File: src/rtl/score_combo_engine.sv
// score_combo_engine
//   Collects hit judgements from NUM_LANES judge lanes, holds one pending
//   judgement per lane, serialises them with a round-robin arbiter, and
//   updates combo / max combo / multiplier (stage 1) and a saturating
//   score (stage 2).
// Ports
//   clk, reset_n          clock, asynchronous active-low reset
//   start, stop           game control (start from IDLE/DONE, stop in PLAY)
//   hit_valid, hit_grade  per-lane judgement strobe and 2-bit grade
//   score, combo, max_combo, multiplier   game counters
//   state                 0=IDLE 1=PLAY 2=DRAIN 3=DONE
//   busy                  judgements still pending or in flight
//   saturated, overrun    sticky flags for score clamp / dropped hit
module score_combo_engine #(
  parameter int NUM_LANES   = 4,
  parameter int SCORE_W     = 16,
  parameter int COMBO_W     = 8,
  parameter int PTS_GOOD    = 32,
  parameter int PTS_PERFECT = 256,
  parameter int COMBO_STEP  = 16,
  parameter int MULT_MAX    = 17
) (
  input  logic                   clk,
  input  logic                   reset_n,
  input  logic                   start,
  input  logic                   stop,
  input  logic [NUM_LANES-1:0]   hit_valid,
  input  logic [2*NUM_LANES-1:0] hit_grade,
  output logic [SCORE_W-1:0]     score,
  output logic [COMBO_W-1:0]     combo,
  output logic [COMBO_W-1:0]     max_combo,
  output logic [4:0]             multiplier,
  output logic [1:0]             state,
  output logic                   busy,
  output logic                   saturated,
  output logic                   overrun
);

  localparam logic [1:0] S_IDLE  = 2'd0;
  localparam logic [1:0] S_PLAY  = 2'd1;
  localparam logic [1:0] S_DRAIN = 2'd2;
  localparam logic [1:0] S_DONE  = 2'd3;

  localparam int LW      = (NUM_LANES > 1) ? $clog2(NUM_LANES) : 1;
  localparam int PTS_MAX = (PTS_PERFECT > PTS_GOOD) ? PTS_PERFECT : PTS_GOOD;
  localparam int PROD_W  = $clog2(PTS_MAX * MULT_MAX + 1);
  // Wide enough that neither operand is truncated before the clamp test.
  localparam int SUM_W   = ((SCORE_W > PROD_W) ? SCORE_W : PROD_W) + 1;

  logic [1:0]                  state_q, state_d;
  logic [NUM_LANES-1:0]        pending_q, pending_d;
  logic [NUM_LANES-1:0][1:0]   grade_q, grade_d;
  logic [LW-1:0]               ptr_q, ptr_d;
  logic [COMBO_W-1:0]          combo_q, combo_d;
  logic [COMBO_W-1:0]          max_combo_q, max_combo_d;
  logic [4:0]                  mult_q, mult_d;
  logic                        s1_valid_q, s1_valid_d;
  logic [PROD_W-1:0]           prod_q, prod_d;
  logic [SCORE_W-1:0]          score_q, score_d;
  logic                        sat_q, sat_d;
  logic                        overrun_q, overrun_d;

  logic [NUM_LANES-1:0][1:0]   hg_s;
  logic                        gnt_valid_s;
  logic [LW-1:0]               gnt_idx_s;
  logic [NUM_LANES-1:0]        gnt_onehot_s;
  logic [NUM_LANES-1:0]        pend_kept_s;
  logic [1:0]                  gnt_grade_s;
  logic [COMBO_W-1:0]          combo_nx_s;
  logic [31:0]                 mult_calc_s;
  logic [31:0]                 base_s;
  logic [SUM_W-1:0]            sum_s;
  logic                        busy_s;

  assign hg_s   = hit_grade;
  assign busy_s = (|pending_q) | s1_valid_q;

  // Round-robin grant: first pending lane at or after the pointer.
  always_comb begin
    logic [LW-1:0] lane;
    logic          take;
    gnt_valid_s = 1'b0;
    gnt_idx_s   = '0;
    lane        = '0;
    take        = 1'b0;
    for (int k = 0; k < NUM_LANES; k++) begin
      lane        = LW'((int'(ptr_q) + k) % NUM_LANES);
      take        = !gnt_valid_s && pending_q[lane];
      gnt_idx_s   = take ? lane : gnt_idx_s;
      gnt_valid_s = gnt_valid_s | take;
    end
    gnt_onehot_s = gnt_valid_s ? (NUM_LANES'(1) << gnt_idx_s) : '0;
    pend_kept_s  = pending_q & ~gnt_onehot_s;
  end

  // Stage-1 arithmetic for the granted judgement: next combo, multiplier, base points.
  always_comb begin
    gnt_grade_s = grade_q[gnt_idx_s];
    if (gnt_grade_s == 2'b00) begin
      combo_nx_s = '0;
    end else if (combo_q == {COMBO_W{1'b1}}) begin
      combo_nx_s = combo_q;
    end else begin
      combo_nx_s = combo_q + COMBO_W'(1);
    end
    // ceil(c/STEP) rewritten as (c-1)/STEP + 1, valid for c >= 1.
    if (combo_nx_s == '0) begin
      mult_calc_s = 32'd1;
    end else begin
      mult_calc_s = 32'd2 + ((32'(combo_nx_s) - 32'd1) / 32'(COMBO_STEP));
    end
    if (mult_calc_s > 32'(MULT_MAX)) begin
      mult_calc_s = 32'(MULT_MAX);
    end else begin
      mult_calc_s = mult_calc_s;
    end
    case (gnt_grade_s)
      2'b00:   base_s = 32'd0;
      2'b11:   base_s = 32'(PTS_PERFECT);
      default: base_s = 32'(PTS_GOOD);
    endcase
  end

  // Next-state logic: capture, pipeline stages, FSM and game-start clearing.
  always_comb begin
    state_d     = state_q;
    pending_d   = pend_kept_s;
    grade_d     = grade_q;
    ptr_d       = ptr_q;
    combo_d     = combo_q;
    max_combo_d = max_combo_q;
    mult_d      = mult_q;
    s1_valid_d  = 1'b0;
    prod_d      = prod_q;
    score_d     = score_q;
    sat_d       = sat_q;
    overrun_d   = overrun_q;
    sum_s       = SUM_W'(score_q) + SUM_W'(prod_q);

    // Stage 1: consume the granted slot.
    if (gnt_valid_s) begin
      ptr_d       = (gnt_idx_s == LW'(NUM_LANES - 1)) ? '0 : gnt_idx_s + LW'(1);
      combo_d     = combo_nx_s;
      max_combo_d = (combo_nx_s > max_combo_q) ? combo_nx_s : max_combo_q;
      mult_d      = 5'(mult_calc_s);
      prod_d      = PROD_W'(base_s * mult_calc_s);
      s1_valid_d  = 1'b1;
    end else begin
      s1_valid_d  = 1'b0;
    end

    // Stage 2: saturating accumulate.
    if (s1_valid_q) begin
      if (sum_s > SUM_W'({SCORE_W{1'b1}})) begin
        score_d = {SCORE_W{1'b1}};
        sat_d   = 1'b1;
      end else begin
        score_d = SCORE_W'(sum_s);
      end
    end else begin
      score_d = score_q;
    end

    // Capture: a slot freed by this edge's grant may take a new hit.
    for (int i = 0; i < NUM_LANES; i++) begin
      if ((state_q == S_PLAY) && hit_valid[i]) begin
        if (pend_kept_s[i]) begin
          overrun_d = 1'b1;
        end else begin
          pending_d[i] = 1'b1;
          grade_d[i]   = hg_s[i];
        end
      end else begin
        pending_d[i] = pend_kept_s[i];
      end
    end

    case (state_q)
      S_IDLE, S_DONE: begin
        if (start) begin
          state_d     = S_PLAY;
          score_d     = '0;
          combo_d     = '0;
          max_combo_d = '0;
          mult_d      = 5'd0;
          sat_d       = 1'b0;
          overrun_d   = 1'b0;
          ptr_d       = '0;
        end else begin
          state_d     = state_q;
        end
      end
      S_PLAY: begin
        if (stop) begin
          state_d = S_DRAIN;
        end else begin
          state_d = S_PLAY;
        end
      end
      S_DRAIN: begin
        if (!busy_s) begin
          state_d = S_DONE;
        end else begin
          state_d = S_DRAIN;
        end
      end
      default: state_d = S_IDLE;
    endcase
  end

  // State registers.
  always_ff @(posedge clk or negedge reset_n) begin
    if (!reset_n) begin
      state_q     <= S_IDLE;
      pending_q   <= '0;
      grade_q     <= '0;
      ptr_q       <= '0;
      combo_q     <= '0;
      max_combo_q <= '0;
      mult_q      <= 5'd0;
      s1_valid_q  <= 1'b0;
      prod_q      <= '0;
      score_q     <= '0;
      sat_q       <= 1'b0;
      overrun_q   <= 1'b0;
    end else begin
      state_q     <= state_d;
      pending_q   <= pending_d;
      grade_q     <= grade_d;
      ptr_q       <= ptr_d;
      combo_q     <= combo_d;
      max_combo_q <= max_combo_d;
      mult_q      <= mult_d;
      s1_valid_q  <= s1_valid_d;
      prod_q      <= prod_d;
      score_q     <= score_d;
      sat_q       <= sat_d;
      overrun_q   <= overrun_d;
    end
  end

  assign score      = score_q;
  assign combo      = combo_q;
  assign max_combo  = max_combo_q;
  assign multiplier = mult_q;
  assign state      = state_q;
  assign busy       = busy_s;
  assign saturated  = sat_q;
  assign overrun    = overrun_q;

endmodule

File: config.mk
export PLATFORM = ihp-sg13g2
export DESIGN_NAME = score_combo_engine
export DESIGN_NICKNAME = d
export VERILOG_FILES = /design/src/rtl/score_combo_engine.sv
export SDC_FILE = /design/constraint.sdc
export NUM_CORES = 1
export LEC_CHECK = 0
export BUFFER_PORTS_ARGS = -buffer_cell sg13g2_buf_2
export CAP_MARGIN = 20
export CORE_ASPECT_RATIO = 1.5
export CORE_MARGIN = 20
export CORE_UTILIZATION = 40
export DETAILED_ROUTE_END_ITERATION = 12
export GPL_ROUTABILITY_DRIVEN = 0
export HOLD_SLACK_MARGIN = 0.06
export PLACE_DENSITY = 0.6
export SYNTH_ARGS = -nofsm -noshare
export SYNTH_HDL_FRONTEND = slang
export SYNTH_SLANG_ARGS = --single-unit
File: constraint.sdc
create_clock -name clk -period 5.2 [get_ports clk]
set_input_delay 0.78 -clock clk [delete_from_list [all_inputs] [get_ports clk]]
set_output_delay 0.78 -clock clk [all_outputs]
set_load 0.1 [all_outputs]
Word level (Yosys, flattened, before mapping)
Index checks and enable logic that the tools add are counted.
{"block": "classes", "add_sub_neg": 8, "n_mul": 1, "n_lt_le_gt_ge": 8, "n_eq_ne": 7, "n_shift": 1, "mux": 61, "n_bitwise": 10, "reduce_logical": 19}
{"op": "8-bit 2-to-1 mux", "count": 9}
{"op": "16-bit 2-to-1 mux", "count": 4}
{"op": "32-bit by 5-bit greater-than comparator with 1-bit output, second input constant", "count": 1}
{"op": "32-bit by 32-bit multiplier with 13-bit output", "count": 1}
{"op": "32-bit 2-to-1 mux", "count": 1}
{"op": "2-bit by 28-bit adder with 29-bit output, first input constant", "count": 1}
{"op": "29-bit 2-to-1 mux", "count": 1}
{"op": "1-bit 2-to-1 mux", "count": 24}
{"op": "2-bit 2-to-1 mux", "count": 11}
{"op": "9-bit case mux with 2 select lines", "count": 1}
{"op": "16-bit by 13-bit adder with 17-bit output", "count": 1}
{"op": "17-bit by 16-bit greater-than comparator with 1-bit output, second input constant", "count": 1}
{"op": "2-bit by 3-bit < comparator with 1-bit output, second input constant", "count": 5}
{"op": "5-bit 2-to-1 mux", "count": 3}
{"op": "8-bit by 1-bit subtractor with 9-bit output, second input constant", "count": 1}
{"op": "8-bit by 1-bit adder with 8-bit output, second input constant", "count": 1}
{"op": "1-bit binary-select mux with 2-bit select", "count": 4}
{"op": "2-bit equality test, second input constant", "count": 4}
{"op": "8-bit equality test, second input constant", "count": 1}
{"op": "8-bit greater-than comparator", "count": 1}
{"op": "8-bit zero test", "count": 1}
{"op": "2-bit AND reduction", "count": 4}
{"op": "1-bit logical AND", "count": 7}
{"op": "2-bit case mux with 3 select lines", "count": 1}
{"op": "15 further kinds", "count": 26}
{"block": "word_totals", "regBits": 69, "in_bits": 16, "out_inout_bits": 42, "word_cells": 130}

Depth between registers and ports, before layout
Gate-level depths: netlist of run 1.
{"block": "logic_depth", "ltp_word": 25, "mapped_depth": 13, "mapped_depth_nobuf": 9}

Worst setup path after synthesis of run 1
No wires, ideal clock.
{"block": "synth_timing", "path_type": "reg2reg", "start": "reg combo_q[2] (netlist: combo[2])", "end": "reg max_combo_q[5] (netlist: max_combo[5])", "setup_ns": 0.122, "arrival_ns": 1.981, "required_ns": 5.078, "setup_slack_ns": 3.097, "path_stages_with_launch": 11, "path_buffers": 2, "synth_period_minus_slack_ns": 2.103, "path_cell_list": "dfrbpq_1 -> buf_8 -> and4_1 -> nand3_1 -> mux2_1 -> a21o_1 -> a221oi_1 -> nand4_1 -> a22oi_1 -> buf_4 -> mux2_1"}
{"block": "synth_between", "elab_chain_cells": 8, "elab_cells_between_ends": 9, "classes_between": "add/sub (1); order compare (1); eq/ne (1); mux (6)"}
{"item": "from (decl)", "line_no": "54", "rtl": "logic [COMBO_W-1:0] combo_q, combo_d;"}
{"item": "from (signal assigned)", "line_no": "231", "rtl": "combo_q <= combo_d;"}
{"item": "8-bit by 1-bit adder with 8-bit output / 8-bit equality test (equally long branches)", "line_no": "104, 101"}
{"item": "8-bit 2-to-1 mux *", "line_no": "101", "rtl": "end else if (combo_q == {COMBO_W{1'b1}}) begin"}
{"item": "8-bit 2-to-1 mux *", "line_no": "99", "rtl": "if (gnt_grade_s == 2'b00) begin"}
{"item": "8-bit greater-than comparator", "line_no": "144", "rtl": "max_combo_d = (combo_nx_s > max_combo_q) ? combo_nx_s : max_combo_q;"}
{"item": "8-bit 2-to-1 mux *", "line_no": "144"}
{"item": "8-bit 2-to-1 mux *", "line_no": "141", "rtl": "if (gnt_valid_s) begin"}
{"item": "8-bit 2-to-1 mux", "line_no": "180", "rtl": "if (start) begin"}
{"item": "8-bit 2-to-1 mux *", "line_no": "178", "rtl": "case (state_q)"}
{"item": "via max_combo_d[5]", "line_no": "55", "rtl": "logic [COMBO_W-1:0] max_combo_q, max_combo_d;"}
{"item": "to (signal assigned)", "line_no": "232", "rtl": "max_combo_q <= max_combo_d;"}
{"item": "to (decl)", "line_no": "55"}
Mark *: on every way through the listed nets, which the timed path passes. The rest lies on a longest branch.
A chain may end at the register's enable or synchronous reset.

Final worst setup path of run 1
{"block": "layout_timing", "start": "reg ptr_q[1]", "end": "reg max_combo_q[0] (netlist: max_combo[0])"}
{"block": "layout_between", "elab_chain_cells": 20, "elab_cells_between_ends": 33, "classes_between": "add/sub (3); order compare (1); mux (19); bitwise (3); reduce/logical (7)"}
{"item": "from (decl)", "line_no": "53", "rtl": "logic [LW-1:0] ptr_q, ptr_d;"}
{"item": "from (signal assigned)", "line_no": "230", "rtl": "ptr_q <= ptr_d;"}
{"item": "2-bit by 1-bit adder with 2-bit output / 1-bit binary-select mux with 2-bit select (equally long branches)", "line_no": "87, 88"}
{"item": "1-bit binary-select mux with 2-bit select / 1-bit 2-to-1 mux (equally long branches)", "line_no": "88", "rtl": "take = !gnt_valid_s && pending_q[lane];"}
{"item": "1-bit 2-to-1 mux (implied by the code) / 1-bit zero test (equally long branches)", "line_no": "88"}
{"item": "1-bit logical AND", "line_no": "88"}
{"item": "1-bit OR", "line_no": "90", "rtl": "gnt_valid_s = gnt_valid_s | take;"}
{"item": "1-bit zero test", "line_no": "88"}
{"item": "1-bit logical AND", "line_no": "88"}
{"item": "1-bit OR", "line_no": "90"}
{"item": "[... 5 more ...]"}
{"item": "2-bit zero test", "line_no": "99"}
{"item": "8-bit 2-to-1 mux", "line_no": "99"}
{"item": "8-bit greater-than comparator", "line_no": "144"}
{"item": "8-bit 2-to-1 mux", "line_no": "144"}
{"item": "8-bit 2-to-1 mux *", "line_no": "141"}
{"item": "8-bit 2-to-1 mux", "line_no": "180"}
{"item": "8-bit 2-to-1 mux *", "line_no": "178"}
{"item": "via max_combo_d[0]", "line_no": "55"}
Mark *: on every way through the listed nets, which the timed path passes. The rest lies on a longest branch. The select of a mux whose other input is x is not followed.

==> results.cfg, run 1 <==
[grt]
grt_start_max_net_pins = 17
grtUsageTotal_pct = 6.68
first_global_vias = 3324
grt_antenna_before_repair = 0
global_route.overflow_total = 0
grt_first_pass_wirelength_um = 22400

[worst_setup_path]
timing.critical_path.to_type = register
cp_max_fo = 7
critPathTopFamily = compound AO/OA/AOI/OAI gates
setup.worst_path.class = reg -> reg
cp_slowest_stage_delay_ns = 0.36
worst-endpoint-arrival_ns = 2.81
cp_num_cells = 10
r2r_cells = 10
start_kind = register
path_cells = mux2_2, a221oi_1, buf_1, mux4_1, nor2_1, buf_1, a221oi_1, nand4_1, a22oi_1, mux2_1
cell_with_the_largest_stage_delay_on_the_worst_path = sg13g2_a22oi_1
crit_buf_inv = 2
crit_required_ns = 5.37

[die]
dieHeight_um = 202
die_area_um2 = 30000
num_rows = 42
effective_utilization_at_floorplan_pct = 41.0
design.portCount = 58
die_width_um = 148
tapcell.inserted = 0
core_area_um2 = 17100

[routing]
route.layer.metal2.wl_um = 8290
route.final.wire_length_um = 14300
drt.antenna.violating_nets = 0
avgViaCountPerCell = 6.45
vias = 3397
drt-pass1-iter-count = 4
wire_per_inst_um = 27.2
drcViolationCount = 0
highest_layer = Metal4
dr_wl_metal4_um = 559
wl_metal3_um = 5470
drt-initial-drc-count = 201

[cts]
post_cts.resized_instances = 0
tritoncts = built
cts-root-to-sink-buffers = 2
worst_setup_hold_path_clk_slew_ns = 0.03
cts_setup_buffers = 0
cts-buffers-inserted = 17
cts_sink_cnt = 64
postCtsHoldBufs = 0
htree_levels = 4
clock_tree_root = sg13g2_buf_8
clkLatencyLatePin_ns = 0.29

[timing]
layout_worst_path_cycle_share_pct = 50.7
rsz0062_at_grt = no
final_critical_delay_including_setup_and_external_delays_ns = 2.64
finalMaxSlewViolations = 0
finalHoldViolCount = 0
tightest_slew_ns = 0.447
timing.hold.ws_ns = 0.287
slew_headroom_pct = 82.2
pins_over_their_fanout_limit = 1
setup_violations = 0
fmax_mhz = 379
finalSetupTns_ns = 0
finClkSkew_ns = 0.00172

[cells_and_area]
fill_cells = 1046
final_core_area_utilization_pct = 47.7
antenna-diode-count = 0
layout.nets = 545
layout-drive-gt1-share_pct = 15.0
areaGrowthSynthToFinish_pct = 16.2

[yosys]
ys_ff_latch = 64
syn-num-nets = 466
syn_area_per_cell_um2 = 15.6
netlist_area_pre_place_um2 = 7030
synth-warning-count = 1
netlist_instances = 450
synth_seq_area_share_pct = 44.6
ys_types = 35

[placed_design]
port_buffers = 57
hpwl_um = 11400

[power_and_ir_drop]
power.density_cell_area_nw_per_um2 = 317
total_leakage_power_nw = 602
max-vdd-ir-drop_mv = 3.43

[run_status]
violations = max-fanout violations
status = complete, but fails checks

[job]
max_cap_viol_count = 0

[min_path]
min_path_cells = 2
timing.hold.worst.class = reg -> reg
-- final timing paths --
check,slack [ns],end,from
max in group asynchronous,3.73,grade_q[0],reset_n
min in group asynchronous,0.70,score[5],reset_n
worst min register to register,0.29,score[2],score[2]
worst max-delay path,2.56,max_combo[0],ptr_q[1]
worst max register to register,2.56,max_combo[0],ptr_q[1]
worst min-delay path,0.29,score[2],score[2]
-- report_power, final --
part           switching (W)  total (W)  internal [W]
Clock               0.000172   0.000632      0.000459
Sequential         0.0000794   0.000927      0.000848
Combinational       0.000646    0.00103      0.000386
Total               0.000898    0.00259       0.00169
-- placed cells by master, fill, tap and decap left out, drive strengths merged, types with 4 or more instances in the layout --
| cell | n |
|---|---|
| a21oi | 45 |
| o21ai | 32 |
| buf | 106 |
| xor2 | 10 |
| nand2b | 11 |
| nor2 | 42 |
| and2 | 8 |
| nand3 | 14 |
| a221oi | 11 |
| mux2 | 18 |
| a21o | 9 |
| nor3 | 11 |
| mux4 | 4 |
| nand2 | 47 |
| inv | 36 |
| a22oi | 10 |
| nor2b | 16 |
| xnor2 | 13 |
| dfrbpq | 64 |
| nand4 | 4 |
| or2 | 4 |
-- synthesized netlist by cell type --
library cell	number	area [um2]
sg13g2_or3_1	2	25.4
sg13g2_nand2b_1	11	99.8
sg13g2_nand3b_1	1	12.7
sg13g2_a21o_1	9	114
sg13g2_nand4_1	4	43.5
sg13g2_nor2_2	1	10.9
sg13g2_nor3_1	10	90.7
sg13g2_nor2_1	41	298
sg13g2_buf_2	2	18.1
sg13g2_inv_1	36	196
sg13g2_mux4_1	4	152
sg13g2_or4_1	1	14.5
sg13g2_buf_4	9	131
sg13g2_a21oi_1	45	408
sg13g2_nand2_2	1	10.9
sg13g2_buf_8	5	118
sg13g2_dfrbpq_1	64	3140
sg13g2_and3_1	3	38.1
sg13g2_nor2b_1	15	136
sg13g2_xor2_1	10	145
sg13g2_and2_1	8	72.6
sg13g2_nor4_1	2	21.8
sg13g2_mux2_1	17	308
sg13g2_or2_1	4	36.3
sg13g2_a22oi_1	10	108
sg13g2_nand3_1	14	127
sg13g2_nor3_2	1	16.3
sg13g2_nand2_1	46	334
sg13g2_nor2b_2	1	12.7
sg13g2_xnor2_1	13	189
sg13g2_a221oi_1	11	160
sg13g2_o21ai_1	32	290
sg13g2_mux2_2	1	20.0
sg13g2_buf_1	13	94.3
sg13g2_and4_1	3	43.5
-- worst register-to-register path, stage by stage (launching register included) --
cell and delay (ns):
sg13g2_dfrbpq_1 0.22, sg13g2_mux2_2 0.20, sg13g2_a221oi_1 0.34, sg13g2_buf_1 0.24, sg13g2_mux4_1 0.23, sg13g2_nor2_1 0.14
sg13g2_buf_1 0.16, sg13g2_a221oi_1 0.17, sg13g2_nand4_1 0.22, sg13g2_a22oi_1 0.36, sg13g2_mux2_1 0.24
-- final cells by class --
| class | instances | area, um2 | share of cell area [%] |
|---|---|---|---|
| Clock buffer | 17 | 749 | 9.17 |
| Multi-Input combinational cell | 321 | 3340 | 40.9 |
| Sequential cell | 64 | 3140 | 38.4 |
| Timing Repair Buffer | 89 | 749 | 9.17 |
| Inverter | 36 | 196 | 2.40 |
-- metal layers --
| layer | GRT usage, % | up-vias |
|---|---|---|
| Metal1 | - | 1745 |
| Metal2 | 18.7 | 1535 |
| Metal3 | 9.02 | 117 |
| Metal4 | 0.0757 | 0 |
| Metal5 | 0 | - |
-- per-stage QoR --
step	setup slack (ns)	cell area [um2]	power, W	instances
after floorplan	3.10	7030	0.00184	450
after global placement	2.73	7420	0.00194	510
after detailed placement	2.59	7420	0.00196	510
after CTS	2.59	8170	0.00260	527
after global routing	2.38	8170	0.00272	527
final	2.56	8170	0.00259	527
-- cell families after synthesis --
group / synth area share (%)
xor gates and xnor gates: 4.75
muxes: 6.84
and+or+nand+nor: 20.5
buffers and inverters: 7.92
AOI/OAI and AO/OA: 15.4
DFF: 44.6
-- flip-flops by register name (all words and copies together) (netlist names) --
register,cells
combo,8
grade_q,8
max_combo,8
multiplier,5
overrun,1
pending_q,4
prod_q,8
ptr_q,2
s1_valid_q,1
saturated,1
score,16
state,2
Power figures use the tool's default switching activity.
==> run 2: changes to the inputs <==
Clock period 5.2 ns to 2.6 ns, I/O delays scaled along.
==> results.cfg, run 2 (synthesis gave the netlist of run 1 again) <==
[routing]
wire_per_inst_um = 26.4
drt-initial-drc-count = 204
drt.antenna.violating_nets = 0
drcViolationCount = 0
avgViaCountPerCell = 6.30
drt-pass1-iter-count = 4
vias = 3353
route.final.wire_length_um = 14000

[timing]
pins_over_their_fanout_limit = 1
layout_worst_path_cycle_share_pct = 92.4
setup_violations = 0
finClkSkew_ns = 0.0113
finalSetupTns_ns = 0
fmax_mhz = 416
final_critical_delay_including_setup_and_external_delays_ns = 2.40
slew_headroom_pct = 85.9
tightest_slew_ns = 0.354
finalMaxSlewViolations = 0
timing.hold.ws_ns = 0.255
finalHoldViolCount = 0
rsz0062_at_grt = no

[cells_and_area]
multi_input_area_um2 = 3340
fin_cells = 532
final_cell_mix = sg13g2_dfrbpq_1, sg13g2_buf_2, sg13g2_nand2_1
areaGrowthSynthToFinish_pct = 16.7
seqCellArea_um2 = 3140
antenna-diode-count = 0
fill_cells = 1015
layout-drive-gt1-share_pct = 15.0
flip_flop_count_of_the_largest_register_all_copies_and_words_added = 16
layout.nets = 550
most_common_cell_after_layout_fill_and_taps_aside = sg13g2_dfrbpq_1

[placed_design]
placed_cells = 515
port_buffers = 57
hpwl_um = 11200

[worst_setup_path]
timing.critical_path.to_type = register
cp_slowest_stage_delay_ns = 0.41
rrSetupSlack_ns = 0.20
setup.worst_path.class = reg -> reg
r2r-start = pending_q[2]
worstReg2RegEnd = max_combo[3]
critPathTopFamily = simple AND/OR/NAND/NOR gates
crit_required_ns = 2.77
cell_with_the_largest_stage_delay_on_the_worst_path = sg13g2_mux4_1
cp_max_fo = 7
r2r_cells = 10
path_cells = nor2b_2, a221oi_1, nor2b_1, mux4_1, o21ai_1, xor2_1, nand4_1, a22oi_1, buf_1, mux2_1
start_kind = register
worst-endpoint-arrival_ns = 2.58
crit_buf_inv = 1

[die]
effective_utilization_at_floorplan_pct = 41.0
design.portCount = 58
tapcell.inserted = 0
die_width_um = 148
die_area_um2 = 30000
dieHeight_um = 202
num_rows = 42
core_area_um2 = 17100

[job]
max_cap_viol_count = 0

[cts]
tritoncts = built
post_cts.resized_instances = 0
clkLatencyLatePin_ns = 0.30
postCtsHoldBufs = 0
cts_setup_buffers = 0
worst_setup_hold_path_clk_slew_ns = 0.03
clock_tree_root = sg13g2_buf_8
cts_sink_cnt = 64
cts-buffers-inserted = 17
cts-root-to-sink-buffers = 2
htree_levels = 4

[power_and_ir_drop]
max-vdd-ir-drop_mv = 9.29
total_leakage_power_nw = 608
power.density_cell_area_nw_per_um2 = 631

[min_path]
timing.hold.worst_endpoint = state[0]
holdCritStartpoint = stop
min_path_cells = 2
timing.hold.worst.class = in -> reg

[run_status]
status = complete, but fails checks
violations = max-fanout violations

[grt]
grt_start_max_net_pins = 17
grtUsageTotal_pct = 6.57
first_global_vias = 3311
global_route.overflow_total = 0
grt_antenna_before_repair = 0
grt_first_pass_wirelength_um = 22100
## run 2: cell types whose count changed in the layout (fill, tap and decap cells not counted), sizes merged
cell | before | now
buf | 106 | 111
## run 2: per-stage QoR
stage	util (%)	power, W	worst slack [ns]	area, um2
after floorplan	-	0.00367	0.497	7030
after global placement	43.5	0.00390	0.373	7460
after detailed placement	43.5	0.00394	0.243	7460
after CTS	47.9	0.00522	0.227	8210
after global routing	47.9	0.00546	0.0694	8210
final	47.9	0.00518	0.197	8210
## run 2: worst reg2reg max path, delay by kind of cell (launching register included)
| kind | cells | stage delay, ns |
|---|---|---|
| flip-flops | 1 | 0.23 |
| AND/OR/NAND/NOR | 3 | 0.64 |
| buffers and inverters | 1 | 0.19 |
| AO/OA/AOI/OAI | 3 | 0.42 |
| XOR/XNOR | 1 | 0.18 |
| multiplexers | 2 | 0.62 |
## run 2: final cells by class
type	instances	area share, %
multi-input combinational	321	40.7
sequential	64	38.2
timing repair buffer	94	9.59
clock buffer	17	9.13
inverter	36	2.39
## run 2: routing by layer
layer | wire length (um) | part of all wire [%] | vias to the layer above | track usage [%]
Metal1 | - | - | 1756 | -
Metal4 | 540 | 3.8 | 2 | 0.394
Metal3 | 5440 | 39 | 86 | 8.96
Metal2 | 8070 | 57 | 1509 | 18.0
Metal5 | 1 | 0.0071 | - | 0
## run 2: worst max path at each step
stage,to,slack [ns],from,cells past startpoint
finish,max_combo[3],0.20,pending_q[2],10
floorplan,max_combo[5],0.50,combo[2],10
CTS,max_combo[3],0.23,pending_q[2],10
global placement,max_combo[2],0.37,pending_q[2],10
detailed placement,max_combo[3],0.24,pending_q[2],10
global route,max_combo[0],0.07,pending_q[2],10
## run 2: power breakdown
group	switching, W	internal [W]
sequential	0.000153	0.00170
clock	0.000341	0.000918
combinational	0.00129	0.000786
==> run 3: changes to the inputs <==
Settings changed: CORE_ASPECT_RATIO 1.5 to unset, RECOVER_POWER set to 100, TNS_END_PERCENT set to 20.
==> results.cfg, run 3 (synthesis gave the netlist of run 1 again) <==
[cts]
cts_sink_cnt = 64
cts-root-to-sink-buffers = 2
post_cts.resized_instances = 0
tritoncts = built
cts_setup_buffers = 0
clock_tree_root = sg13g2_buf_4
clkLatencyLatePin_ns = 0.33
cts-buffers-inserted = 17
htree_levels = 4
worst_setup_hold_path_clk_slew_ns = 0.03
postCtsHoldBufs = 0

[routing]
vias = 3350
drcViolationCount = 0
route.final.wire_length_um = 13700
drt-pass1-iter-count = 4
route.layer.metal2.wl_um = 7180
dr_wl_metal4_um = 178
avgViaCountPerCell = 6.29
drt-initial-drc-count = 138
wire_per_inst_um = 25.7
wl_metal3_um = 6310
drt.antenna.violating_nets = 0
highest_layer = Metal5

[cells_and_area]
fin_cells = 533
fin_area_um2 = 7790
flip_flop_count_of_the_largest_register_all_copies_and_words_added = 16
layout-drive-gt1-share_pct = 6.75
final_cell_mix = sg13g2_buf_1, sg13g2_dfrbpq_1, sg13g2_nand2_1
antenna-diode-count = 0
layout.nets = 551
most_common_cell_after_layout_fill_and_taps_aside = sg13g2_buf_1
areaGrowthSynthToFinish_pct = 10.8

[timing]
setup_violations = 0
tightest_slew_ns = 0.437
finalSetupTns_ns = 0
finalHoldViolCount = 0
rsz0062_at_grt = no
fmax_mhz = 434
final_critical_delay_including_setup_and_external_delays_ns = 2.31
finalMaxSlewViolations = 0
layout_worst_path_cycle_share_pct = 88.7
finClkSkew_ns = 0.00373
pins_over_their_fanout_limit = 1
slew_headroom_pct = 82.6

[die]
tapcell.inserted = 0
effective_utilization_at_floorplan_pct = 41.5
die_area_um2 = 29800
dieHeight_um = 173
core_area_um2 = 17000
design.portCount = 58
num_rows = 34
die_width_um = 173

[worst_setup_path]
r2r-start = ptr_q[1]
path_cells = mux2_2, a221oi_1, buf_1, mux4_1, buf_1, nor2_1, buf_1, a21o_1, a22oi_1, a22oi_1, buf_8, mux2_1
crit_required_ns = 2.81
start_kind = register
cell_with_the_largest_stage_delay_on_the_worst_path = sg13g2_mux4_1
cp_max_fo = 8
setup.worst_path.class = reg -> reg
timing.critical_path.to_type = register
cell_type_with_the_highest_occurrence_count_on_the_critical_path = sg13g2_buf_1
cp_slowest_stage_delay_ns = 0.33
worst-endpoint-arrival_ns = 2.52
worstSetupStartpoint = ptr_q[1]

[grt]
grtUsageTotal_pct = 6.56
grt_start_max_net_pins = 17
grt_antenna_before_repair = 0
global_route.overflow_total = 0
grt_first_pass_wirelength_um = 21900
first_global_vias = 3407

[power_and_ir_drop]
power.density_cell_area_nw_per_um2 = 602
total_leakage_power_nw = 604
max-vdd-ir-drop_mv = 12.4

[job]
max_cap_viol_count = 0

[placed_design]
post_dp_cell_area_um2 = 7460
placed_cells = 515
hpwl_um = 10800
port_buffers = 57

[min_path]
timing.hold.worst.class = in -> reg
holdCritStartpoint = stop

[run_status]
status = complete, but fails checks
violations = max-fanout violations
run 3: changes by cell type in the layout (fill, tap and decap cells not counted), moves of 16 or more:
cell / before / now
sg13g2_buf_1: 36 / 80
sg13g2_buf_8: 1 / 17
sg13g2_buf_16: 16 / 0
sg13g2_buf_2: 58 / 14
run 3: report_power, final:
part           switching, W  internal (W)
sequential         0.000144       0.00169
combinational       0.00130      0.000823
clock              0.000270      0.000463
run 3: final timing paths:
check | end | slack (ns) | depth (start not counted)
worst max-delay path | max_combo[6] | 0.29 | 12
worst min-delay path | state[0] | 0.21 | 2
worst max register to register | max_combo[6] | 0.29 | 12
worst min register to register | overrun | 0.28 | 2
max in group asynchronous | score[11] | 1.50 | 4
min in group asynchronous | pending_q[3] | 0.40 | 1
run 3: area by class of cell:
cell class                      instances  area, um2
Timing Repair Buffer                   95        731
Sequential cell                        64       3140
Fill cell                            1056       9170
Inverter                               36        196
Clock buffer                           17        392
Multi-Input combinational cell        321       3340
run 3: per-stage QoR:
| step | setup WS (ns) | hold WS [ns] | power (W) | utilization (%) |
|---|---|---|---|---|
| 6_report | 0.294 | 0.211 | 0.00469 | 45.9 |
| 5_1_grt | 0.110 | 0.178 | 0.00497 | 45.9 |
| 4_1_cts | 0.167 | 0.196 | 0.00467 | 46.3 |
| 3_5_place_dp | 0.180 | 0.276 | 0.00392 | 44.0 |
| 3_3_place_gp | 0.261 | 0.272 | 0.00389 | 44.0 |
| 2_1_floorplan | 0.497 | 0.284 | 0.00367 | - |
run 3: critical path: cells and delay by family, from the launching register on:
| family | cells | cell delay [ns] |
|---|---|---|
| and+or+nand+nor | 1 | 0.12 |
| buffers and inverters | 4 | 0.70 |
| AOI/OAI and AO/OA | 4 | 0.48 |
| muxes | 3 | 0.68 |
| DFF | 1 | 0.22 |
run 3: layer usage:
| metal | global-route usage (%) | vias to the layer above |
|---|---|---|
| Metal3 | 10.7 | 49 |
| Metal5 | 0 | - |
| Metal2 | 16.1 | 1539 |
| Metal1 | - | 1757 |
| Metal4 | 0 | 5 |
